--- src/rtl/input_debouncer.sv ---
// -----------------------------------------------------------------------------
// input_debouncer
//
// Synchronizes and debounces a group of raw asynchronous board inputs
// (pushbuttons or slider switches). Each bit is polarity-normalized,
// passed through a two-flop synchronizer and then qualified by its own
// stability counter. A new value must be seen for STABLE_CYCLES
// consecutive cycles before it is accepted onto the output level.
//
// Parameters:
//   WIDTH          number of independent input bits
//   STABLE_CYCLES  consecutive cycles a new value must persist (>= 2)
//   ACTIVE_LOW     1 = raw pin inverted (buttons), 0 = passed through
//
// Ports:
//   clk       in   system clock
//   reset     in   synchronous, active-high reset
//   raw_in    in   [WIDTH-1:0] asynchronous pin inputs
//   level     out  [WIDTH-1:0] debounced level, 1 = pressed/on
//   rise      out  [WIDTH-1:0] one-cycle pulse when level[i] goes 0->1
//   fall      out  [WIDTH-1:0] one-cycle pulse when level[i] goes 1->0
//   any_rise  out  OR of rise, aligned with it
// -----------------------------------------------------------------------------
module input_debouncer #(
   parameter int WIDTH         = 4,
   parameter int STABLE_CYCLES = 50000,
   parameter int ACTIVE_LOW    = 1
) (
   input  logic             clk,
   input  logic             reset,
   input  logic [WIDTH-1:0] raw_in,
   output logic [WIDTH-1:0] level,
   output logic [WIDTH-1:0] rise,
   output logic [WIDTH-1:0] fall,
   output logic             any_rise
);

   localparam int CNT_W = $clog2(STABLE_CYCLES);
   localparam logic [CNT_W-1:0] CNT_MAX = CNT_W'(STABLE_CYCLES - 1);

   logic [WIDTH-1:0] norm_in;
   logic [WIDTH-1:0] s1_reg;
   logic [WIDTH-1:0] s2_reg;
   logic [WIDTH-1:0] rise_next_vec;
   logic             any_rise_reg;

   // Inversion sits in front of the first flop so reset value 0 of the
   // synchronizer matches a released button and no edge follows reset.
   assign norm_in = (ACTIVE_LOW != 0) ? ~raw_in : raw_in;

   always_ff @(posedge clk) begin
      if (reset) begin
         s1_reg <= '0;
         s2_reg <= '0;
      end else begin
         s1_reg <= norm_in;
         s2_reg <= s1_reg;
      end
   end

   genvar gi;
   generate
      for (gi = 0; gi < WIDTH; gi = gi + 1) begin : g_bit
         logic [CNT_W-1:0] cnt_reg;
         logic [CNT_W-1:0] cnt_next;
         logic             level_reg;
         logic             level_next;
         logic             rise_reg;
         logic             rise_next;
         logic             fall_reg;
         logic             fall_next;

         // Counter only runs while the synchronized input disagrees with
         // the accepted level; any agreeing sample restarts qualification.
         always_comb begin
            cnt_next   = cnt_reg;
            level_next = level_reg;
            rise_next  = 1'b0;
            fall_next  = 1'b0;
            if (s2_reg[gi] == level_reg) begin
               cnt_next = '0;
            end else if (cnt_reg == CNT_MAX) begin
               level_next = s2_reg[gi];
               cnt_next   = '0;
               rise_next  = s2_reg[gi];
               fall_next  = ~s2_reg[gi];
            end else begin
               cnt_next = cnt_reg + 1'b1;
            end
         end

         always_ff @(posedge clk) begin
            if (reset) begin
               cnt_reg   <= '0;
               level_reg <= 1'b0;
               rise_reg  <= 1'b0;
               fall_reg  <= 1'b0;
            end else begin
               cnt_reg   <= cnt_next;
               level_reg <= level_next;
               rise_reg  <= rise_next;
               fall_reg  <= fall_next;
            end
         end

         assign rise_next_vec[gi] = rise_next;
         assign level[gi]         = level_reg;
         assign rise[gi]          = rise_reg;
         assign fall[gi]          = fall_reg;
      end
   endgenerate

   // Registered from the same next-state terms so it lines up with rise.
   always_ff @(posedge clk) begin
      if (reset) begin
         any_rise_reg <= 1'b0;
      end else begin
         any_rise_reg <= |rise_next_vec;
      end
   end

   assign any_rise = any_rise_reg;

endmodule

--- config.mk ---
export PLATFORM = ihp-sg13g2
export DESIGN_NAME = input_debouncer
export DESIGN_NICKNAME = d
export VERILOG_FILES = /design/src/rtl/input_debouncer.sv
export SDC_FILE = /design/constraint.sdc
export NUM_CORES = 1
export LEC_CHECK = 0
export ABC_AREA = 1
export BUFFER_PORTS_ARGS = -buffer_cell sg13g2_buf_2
export CORE_ASPECT_RATIO = 1.1
export CORE_MARGIN = 30
export CORE_UTILIZATION = 60
export DETAILED_ROUTE_END_ITERATION = 10
export GPL_TIMING_DRIVEN = 0
export PLACE_DENSITY = 0.88
export SLEW_MARGIN = 20
export SYNTH_ARGS = -nofsm -noshare
export SYNTH_HDL_FRONTEND = slang
export SYNTH_SLANG_ARGS = --single-unit
--- constraint.sdc ---
create_clock -name clk -period 1.7 [get_ports clk]
set_input_delay 0.085 -clock clk [delete_from_list [all_inputs] [get_ports clk]]
set_output_delay 0.085 -clock clk [all_outputs]
set_load 0.01 [all_outputs]
==> results of run 1 <==
per-layer routing:
layer | up-vias | global-route usage (%) | routed length, µm
Metal1 | 1619 | - | -
Metal2 | 1220 | 14.1 | 6190
Metal3 | 64 | 6.83 | 3620
Metal4 | 2 | 0 | 271
Metal5 | - | 0 | 2
repair_timing:
| item | CTS | global route |
|---|---|---|
| hold endpoints to repair | 4 | 0 |
| setup buffers | 0 | 9 |
| gates resized for setup | 0 | 2 |
| setup endpoints to repair | 0 | 8 |
| hold buffers | 4 | 0 |
per-stage QoR:
step	util, %	hold slack (ns)	area [µm²]	setup TNS (ns)
5_1_grt	74.4	0.0738	8340	-0.130
6_report	74.4	0.0671	8340	0
3_3_place_gp	68.8	0.200	7710	0
3_5_place_dp	69.2	0.203	7750	0
4_1_cts	73.8	0.0612	8270	0
2_1_floorplan	-	0.141	7550	0
worst max-delay path: cells and delay by family, from the launching register on:
family           cells  cell delay [ns]
AND/OR/NAND/NOR      9             1.25
flip-flops           1             0.21
cell usage after synthesis:
cell       n  area share (%)
dfrbpq_1  85              60
nor2_1    79             8.3
inv_1     57             4.5
nor3_1    56             7.3
nand2_1   31             3.2
buf_1     18             1.9
nor2b_1   14             1.8
nand3_1   13             1.7
nor3_2    10             2.4
o21ai_1   10             1.3
a21oi_1    9             1.2
nand4_1    7             1.1
nand2_2    6            0.94
nor4_1     6            0.94
nand2b_1   5            0.65
nor2b_2    4            0.73
nand2b_2   3            0.63
xnor2_1    3            0.63
and2_1     2            0.26
a21o_1     1            0.18
nand3b_1   1            0.18
nor2_2     1            0.16
tiehi      1            0.10
worst paths after layout:
| path | to | slack, ns | depth (start not counted) |
|---|---|---|---|
| max | g_bit[3].cnt_reg[15]$_SDFF_PP0_ | 0.14 | 9 |
| min reg2reg | s2_reg[0]$_SDFF_PP0_ | 0.26 | 1 |
| max reg2reg | g_bit[3].cnt_reg[15]$_SDFF_PP0_ | 0.14 | 9 |
| min | g_bit[3].cnt_reg[11]$_SDFF_PP0_ | 0.07 | 4 |
cells by family after synthesis:
kind of cell              Yosys count
and+or+nand+nor                   238
xor gates and xnor gates            3
other                               1
AOI/OAI and AO/OA                  20
DFF                                85
buffers and inverters              75
power breakdown:
group | total [W] | switching, W | internal [W]
Combinational | 0.0000577 | 0.0000420 | 0.0000157
Clock | 0.00124 | 0.000507 | 0.000729
Sequential | 0.00272 | 0.00000336 | 0.00271
Total | 0.00401 | 0.000552 | 0.00346
final cells by class:
class / instances / area [µm²] / area share, %
clock inverters: 11 / 59.9 / 0.718
clock buffers: 17 / 392 / 4.70
plain buffers: 18 / 131 / 1.57
tie cells: 85 / 617 / 7.39
inverters: 57 / 310 / 3.72
repair buffers: 36 / 330 / 3.96
multi-input cells: 261 / 2340 / 28.0
flip-flops and latches: 85 / 4160 / 49.9
==> reports/metrics.cfg, run 1 <==
[placed_design]
io_buffers = 17
pre_cts_ws_ns = 0.116
routabilityCongestion = 0.485
place_inst = 529
dp_hpwl_um = 7700

[cts]
clk_pin_slew_worst_paths_ns = 0.03
cts_tree = done
clockBufferDepth = 2
cts.sinks = 85
htree_levels = 4
numCtsBuffers = 17
clk_latency_ns = 0.33
cts-root-buf = buf_4

[timing]
worst_slack_ns = 0.137
drv_fanout = 1
report.final.hold_viol_count = 0
skew_ns = 0.00203
timing.fmax_mhz = 640
period_share_pct = 91.9
slew_viol_final = 0
fin_crit_ns = 1.56
max-slew-margin-rel_pct = 91.9
worst_slew_pin_slew_ns = 0.203
setup_violations = 0

[synthesis]
synth_comb_area_leader = simple AND/OR/NAND/NOR gates
yosys.area_share.xor_xnor_pct = 0.627
ys_ff_latch = 85
netlist_instances = 422
yosys.area_share.simple_pct = 30.3
synth_mux_area_share_pct = 0
yosysWarnings = 1
syn_area_per_cell_um2 = 16.5
yosysSeqAreaShare_pct = 60.0
syn_area_um2 = 6940
synth_cell_types = 23
synth_compound_area_share_pct = 2.67

[final_layout]
final_cell_mix = dfrbpq_1 (85), tiehi (85), nor2_1 (79)
largest_reg_flops = 64
fillers = 509
n_antenna_cell = 0
fin_cells = 570
area_delta_synth_final_pct = 20.1
final_nets = 567
drive_above_1_share_pct = 10.7

[status]
violations = fanout limit
outcome = finished, violations left

[min_path]
hold_class = in -> reg
min_from = reset

[critical_path]
crit_arrival_ns = 1.78
worst-setup-path-type = reg -> reg
timing.rr.start = g_bit[3].cnt_reg[0]$_SDFF_PP0_
slowest_stage = nand4_1
crit_top_cell = nor3_2
cp_data_required_time_ns = 1.92
critPathCaptureType = flop
crit_chain = nand2_2 -> nor3_2 -> nand4_1 -> nor3_2 -> nand4_1 -> nor3_2 -> nand2_2 -> nand2b_2 -> nor2b_2
slowest_delay_ns = 0.23
worstSetupStartpoint = g_bit[3].cnt_reg[0]$_SDFF_PP0_
start_kind = flop
crit_path_max_fanout = 5

[die]
start_util_pct = 62.0
die_y_um = 173
die_w_um = 163
die_area_um2 = 28100
num_tap_cells = 0
core-area_um2 = 11200
io_pins = 19
rows = 29

[global_routing]
grt_pass1_vias = 2885
track_usage_pct = 5.05
overflow = 0
grt_pass1_wl_um = 16600
grt_max_degree = 17
antenna_found_initial = 0

[detailed_routing]
drt_wl_total_um = 10100
drt-initial-drc-count = 146
drc_errors = 0
routedWlPerCell_um = 17.7
vias = 2905
avgViaCountPerCell = 5.10
ant_nets = 0
drtPass1Iterations = 4

[power_and_ir_drop]
power.total_w = 0.00401
p_leak_nw = 214
peakVddDrop_mv = 4.35
p_per_area_nw_per_um2 = 481

[flow_run]
drv_cap = 0

No activity file was read; power rests on OpenSTA's default activity.
==> run 2, diff against run 1 <==
--- a/config.mk
+++ b/config.mk
@@ -7,7 +7,6 @@
 export LEC_CHECK = 0
 export ABC_AREA = 1
 export BUFFER_PORTS_ARGS = -buffer_cell sg13g2_buf_2
-export CORE_ASPECT_RATIO = 1.1
 export CORE_MARGIN = 30
 export CORE_UTILIZATION = 60
 export DETAILED_ROUTE_END_ITERATION = 10
==> run 2 against run 1 <==
  * The flow still finishes with violations (fanout limit)
  * Power about the same
  * Die area about the same
  * Clock-buffer cell count unchanged
  * Worst hold slack better by 0.016 ns
==> reports/metrics.cfg, run 2 (synthesis gave the netlist of run 1 again) <==
[critical_path]
crit_top_cell = buf_1
reg2reg_depth = 15  ; +6
worst-setup-path-type = reg -> reg
crit_chain = nand2_2 -> nor3_2 -> nand4_1 -> buf_1 -> buf_1 -> buf_1 -> buf_1 -> buf_1 -> buf_1 -> buf_1 -> buf_1 -> buf_1 -> nor2_1 -> nor2_1 -> nor3_1
crit_arrival_ns = 1.86  ; +0.08 ns
start_kind = flop
cp_data_required_time_ns = 1.90  ; -0.02 ns
critPathCaptureType = flop
r2r_slack_ns = 0.03  ; -0.10 ns
timing.rr.start = g_bit[3].cnt_reg[1]$_SDFF_PP0_
slowest_stage = nand4_1
slowest_delay_ns = 0.24  ; about the same
crit_path_max_fanout = 3  ; -2
reg2reg_to = g_bit[3].cnt_reg[8]$_SDFF_PP0_

[final_layout]
regArea_um2 = 4170  ; about the same
fin_cells = 578  ; +1.4%
n_antenna_cell = 0  ; unchanged
area_delta_synth_final_pct = 20.9
multi_input_area_um2 = 2330  ; -0.31%
fillers = 498  ; -2.2%
final_nets = 575  ; +1.4%
finalInstanceArea_um2 = 8400  ; +0.65%
fin_util_pct = 74.1  ; -0.32 points
layout_commonest_cell = tiehi
drive_above_1_share_pct = 10.6  ; -0.15 points
final_cell_mix = tiehi (85), dfrbpq_1 (84), nor2_1 (79)
largest_reg_flops = 64  ; unchanged

[detailed_routing]
drtPass1Iterations = 4  ; unchanged
drc_errors = 0  ; unchanged
routedWlPerCell_um = 17.1  ; -3.4%
vias = 2959  ; +1.9%
dr_wl_metal3_um = 3810  ; +5.3%
drt_wl_total_um = 9880  ; -2.0%
avgViaCountPerCell = 5.12  ; +0.45%
ant_nets = 0  ; unchanged
drt-initial-drc-count = 174  ; +19%
wl_metal4_um = 314  ; +16%
wl_metal2_um = 5750  ; -7.0%

[min_path]
min_from = reset
hold_end = g_bit[3].cnt_reg[12]$_SDFF_PP0_
hold_class = in -> reg
min_delay_path_depth = 4  ; unchanged

[cts]
cts.sinks = 85  ; unchanged
clk_latency_ns = 0.33  ; about the same
cts_tree = done
htree_levels = 4  ; unchanged
clk_pin_slew_worst_paths_ns = 0.03  ; about the same
clockBufferDepth = 2  ; unchanged
cts-root-buf = buf_4
numCtsBuffers = 17  ; unchanged

[timing]
fin_crit_ns = 1.67  ; +0.104 ns
report.final.hold_viol_count = 0  ; unchanged
drv_fanout = 1  ; unchanged
max-slew-margin-rel_pct = 91.1  ; -0.76 points
worst_slew_pin_slew_ns = 0.222  ; +0.0191 ns
hold_ws_ns = 0.0827  ; +0.0156 ns
slew_viol_final = 0  ; unchanged
period_share_pct = 98.0  ; +6.1 points
setup_violations = 0  ; unchanged
timing.fmax_mhz = 600  ; -6.2%
skew_ns = 0.00385  ; +0.00181 ns
rsz0062_at_grt = yes

[status]
outcome = finished, violations left
violations = fanout limit

[die]
die_y_um = 168  ; -3.0%
rows = 28  ; -3.4%
die_w_um = 168  ; +3.1%
io_pins = 19  ; unchanged
start_util_pct = 61.3  ; -0.66 points
die_area_um2 = 28100  ; about the same
num_tap_cells = 0  ; unchanged
core-area_um2 = 11300  ; +1.1%

[global_routing]
overflow = 0  ; unchanged
grt_max_degree = 17  ; unchanged
antenna_found_initial = 0  ; unchanged
grt_pass1_vias = 2868  ; -0.59%
track_usage_pct = 4.86  ; -0.19 points
grt_pass1_wl_um = 16200  ; -2.2%

[placed_design]
routabilityCongestion = 0.494  ; +1.9%
io_buffers = 17  ; unchanged
placed_area_um2 = 7750  ; unchanged
place_inst = 529  ; unchanged
dp_hpwl_um = 7560  ; -1.8%

[power_and_ir_drop]
p_leak_nw = 224  ; +4.3%
p_per_area_nw_per_um2 = 477  ; -0.74%
peakVddDrop_mv = 8.08  ; +86%

[flow_run]
drv_cap = 0  ; unchanged

## run 2: cell types whose count changed in the layout (fill, tap and decap cells not counted)
cell      change
buf_1         +7
buf_2         +1
dfrbpq_1      -1
dfrbpq_2      +1
nand2_1       +1
nand2_2       -1
nor2b_1       +1
nor2b_2       -1
## run 2: timing repair
action                                  4_1_cts  5_1_grt
gates resized for setup                       0        1
hold buffers                                  4        0
endpoints found under the setup margin        0        5
endpoints found under the hold margin         4        0
setup buffers                                 0       17
## run 2: how the worst max path moves through the flow
stage / start / to / slack [ns] / cells past startpoint
2_1_floorplan: g_bit[1].cnt_reg[0]$_SDFF_PP0_ / g_bit[1].cnt_reg[15]$_SDFF_PP0_ / 0.38 / 9
3_3_place_gp: g_bit[2].cnt_reg[0]$_SDFF_PP0_ / g_bit[2].cnt_reg[15]$_SDFF_PP0_ / 0.22 / 9
3_5_place_dp: g_bit[3].cnt_reg[0]$_SDFF_PP0_ / g_bit[3].cnt_reg[15]$_SDFF_PP0_ / 0.11 / 9
4_1_cts: g_bit[2].cnt_reg[1]$_SDFF_PP0_ / g_bit[2].cnt_reg[15]$_SDFF_PP0_ / 0.10 / 9
5_1_grt: g_bit[3].cnt_reg[1]$_SDFF_PP0_ / g_bit[3].cnt_reg[8]$_SDFF_PP0_ / -0.08 / 15
6_report: g_bit[3].cnt_reg[1]$_SDFF_PP0_ / g_bit[3].cnt_reg[8]$_SDFF_PP0_ / 0.03 / 15
## run 2: layout make-up
| type | instances | share of cell area, % |
|---|---|---|
| Clock buffer | 17 | 4.67 |
| Tie cell | 85 | 7.35 |
| Inverter | 57 | 3.69 |
| Clock inverter | 11 | 0.713 |
| Buffer | 18 | 1.56 |
| Timing Repair Buffer | 44 | 4.65 |
| Sequential cell | 85 | 49.6 |
| Multi-Input combinational cell | 261 | 27.8 |
## run 2: per-layer routing
metal / vias up / share of wire (%) / global-route usage (%)
Metal4: 0 / 3.2 / 0
Metal3: 66 / 39 / 7.17
Metal1: 1632 / - / -
Metal5: - / 0 / 0
Metal2: 1261 / 58 / 12.9
## run 2: through the flow
stage          TNS (ns)  power (W)  setup WS [ns]
6_report              0    0.00401         0.0332
5_1_grt          -0.104    0.00412        -0.0849
4_1_cts               0    0.00404          0.102
3_5_place_dp          0    0.00279          0.114
3_3_place_gp          0    0.00279          0.216
2_1_floorplan         0    0.00278          0.383
## run 2: critical path, delay by kind of cell, from the launching register on
kind / cells / cell delay (ns)
buffers and inverters: 9 / 0.66
DFF: 1 / 0.20
and+or+nand+nor: 6 / 0.68
## run 2: report_power, final
group	internal (W)	switching, W
registers	0.00271	0.00000310
clock network	0.000728	0.000504
logic	0.0000157	0.0000415
total	0.00346	0.000549
==> run 3, diff against run 2 <==
--- a/config.mk
+++ b/config.mk
@@ -8,10 +8,10 @@
 export ABC_AREA = 1
 export BUFFER_PORTS_ARGS = -buffer_cell sg13g2_buf_2
 export CORE_MARGIN = 30
-export CORE_UTILIZATION = 60
+export CORE_UTILIZATION = 24
 export DETAILED_ROUTE_END_ITERATION = 10
 export GPL_TIMING_DRIVEN = 0
-export PLACE_DENSITY = 0.88
+export PLACE_DENSITY = 0.45
 export SLEW_MARGIN = 20
 export SYNTH_ARGS = -nofsm -noshare
 export SYNTH_HDL_FRONTEND = slang
==> run 3 against run 2 <==
  * The run still ends with fanout limit unresolved
  * Design area is 4.0% higher
  * Critical endpoint is now g_bit[3].cnt_reg[15]$_SDFF_PP0_
  * Sequential cell count stayed put
  * Die area is 89% higher
  * Highest routed layer unchanged
==> reports/metrics.cfg, run 3 (synthesis gave the netlist of run 1 again) <==
[status]
outcome = finished, violations left
violations = fanout limit

[critical_path]
crit_arrival_ns = 1.78  ; -0.08 ns
reg2reg_depth = 10  ; -5
start_kind = flop
crit_path_max_fanout = 5  ; +2
critPathCaptureType = flop
worst-setup-path-type = reg -> reg
cp_data_required_time_ns = 1.88  ; -0.02 ns

[detailed_routing]
drt_wl_total_um = 10000  ; +1.3%
drt-initial-drc-count = 66  ; -62%
routedWlPerCell_um = 17.4  ; +1.9%
drc_errors = 0  ; unchanged
drtPass1Iterations = 4  ; unchanged
ant_nets = 0  ; unchanged
avgViaCountPerCell = 4.89  ; -4.5%
vias = 2812  ; -5.0%

[min_path]
min_delay_path_depth = 4  ; unchanged
hold_class = in -> reg

[power_and_ir_drop]
p_per_area_nw_per_um2 = 555  ; +16%
peakVddDrop_mv = 5.24  ; -35%
p_leak_nw = 1250  ; +460%

[timing]
rsz0062_at_grt = yes
report.final.hold_viol_count = 0  ; unchanged
fin_crit_ns = 1.60  ; -0.0623 ns
skew_ns = 0.0116  ; +0.00779 ns
setup_violations = 0  ; unchanged
period_share_pct = 94.4  ; -3.7 points
drv_fanout = 1  ; unchanged
worst_slew_pin_slew_ns = 0.215  ; -0.00711 ns
timing.fmax_mhz = 623  ; +3.9%
slew_viol_final = 0  ; unchanged
max-slew-margin-rel_pct = 91.4  ; +0.28 points

[placed_design]
place_inst = 529  ; unchanged
routabilityCongestion = 0.476  ; -3.7%
io_buffers = 17  ; unchanged
placed_area_um2 = 7750  ; unchanged
dp_hpwl_um = 7650  ; +1.2%

[cts]
clk_pin_slew_worst_paths_ns = 0.03  ; about the same
clockBufferDepth = 2  ; unchanged
cts_resized = 0  ; unchanged
numCtsBuffers = 17  ; unchanged
clk_latency_ns = 0.30  ; -0.03 ns
cts.sinks = 85  ; unchanged
cts_tree = done
cts-root-buf = buf_8
htree_levels = 4  ; unchanged

[global_routing]
grt_pass1_wl_um = 15900  ; -1.8%
track_usage_pct = 2.67  ; -2.2 points
antenna_found_initial = 0  ; unchanged
overflow = 0  ; unchanged
grt_pass1_vias = 2823  ; -1.6%
grt_max_degree = 17  ; unchanged

[final_layout]
final_cell_mix = dfrbpq_1 (85), tiehi (85), nor2_1 (79)
final_nets = 572  ; -0.52%
fillers = 1874  ; +280%
finalInstanceArea_um2 = 8730  ; +4.0%
largest_reg_flops = 64  ; unchanged
fin_cells = 575  ; -0.52%
area_delta_synth_final_pct = 25.8
n_antenna_cell = 0  ; unchanged
drive_above_1_share_pct = 10.8  ; +0.23 points

[die]
die_y_um = 230  ; +37%
die_area_um2 = 52900  ; +89%
io_pins = 19  ; unchanged
num_tap_cells = 0  ; unchanged
rows = 44  ; +57%
core-area_um2 = 28200  ; +150%
start_util_pct = 24.6  ; -37 points
die_w_um = 230  ; +37%

[flow_run]
drv_cap = 0  ; unchanged

-- run 3: worst max-delay path: stages (launching register included) --
cell,delay (ns)
dfrbpq_1,0.20
nand2_2,0.07
nor3_2,0.17
nand4_1,0.15
buf_2,0.12
nor3_2,0.13
nand4_1,0.24
nor3_2,0.19
nand2_2,0.09
nand2b_2,0.03
nor2b_2,0.10
-- run 3: per-stage QoR --
step | hold WS (ns) | setup WS (ns) | TNS (ns) | util, % | power [W]
after global placement | 0.204 | 0.138 | 0 | 27.4 | 0.00279
after detailed placement | 0.205 | 0.102 | 0 | 27.5 | 0.00280
after global routing | 0.0866 | -0.0543 | -0.0543 | 31.0 | 0.00499
final | 0.0964 | 0.0955 | 0 | 31.0 | 0.00485
after floorplan | 0.141 | 0.383 | 0 | - | 0.00278
after CTS | 0.0881 | 0.0654 | 0 | 30.6 | 0.00491
-- run 3: path summary, 6_finish.rpt --
| check | slack [ns] | to | from |
|---|---|---|---|
| hold reg to reg | 0.25 | s2_reg[1]$_SDFF_PP0_ | s1_reg[1]$_SDFF_PP0_ |
| hold / removal | 0.1 | g_bit[3].cnt_reg[13]$_SDFF_PP0_ | reset |
| setup / recovery | 0.1 | g_bit[3].cnt_reg[15]$_SDFF_PP0_ | g_bit[3].cnt_reg[0]$_SDFF_PP0_ |
| setup reg to reg | 0.1 | g_bit[3].cnt_reg[15]$_SDFF_PP0_ | g_bit[3].cnt_reg[0]$_SDFF_PP0_ |
-- run 3: per-layer routing --
| layer | wire length [µm] | track usage (%) | vias up | share of wire, % |
|---|---|---|---|---|
| Metal5 | 0 | 0 | - | 0 |
| Metal1 | - | - | 1628 | - |
| Metal2 | 5770 | 6.60 | 1176 | 58 |
| Metal3 | 4210 | 4.32 | 8 | 42 |
| Metal4 | 28 | 0 | 0 | 0.28 |
-- run 3: layout make-up --
| class | instances | area [µm²] | area share (%) |
|---|---|---|---|
| Clock buffer | 17 | 749 | 8.58 |
| Timing Repair Buffer | 41 | 372 | 4.26 |
| Multi-Input combinational cell | 261 | 2330 | 26.7 |
| Sequential cell | 85 | 4160 | 47.7 |
| Tie cell | 85 | 617 | 7.06 |
| Clock inverter | 11 | 59.9 | 0.686 |
| Inverter | 57 | 310 | 3.55 |
| Buffer | 18 | 131 | 1.50 |
-- run 3: timing repair --
action | in CTS | in global routing
hold buffers | 4 | 0
endpoints found under the hold margin | 4 | 0
setup buffers | 0 | 14
endpoints found under the setup margin | 0 | 6
-- run 3: report_power, final --
group / switching [W] / internal [W]
logic: 0.0000406 / 0.0000157
registers: 0.00000318 / 0.00272
clock network: 0.000640 / 0.00143
total: 0.000684 / 0.00416
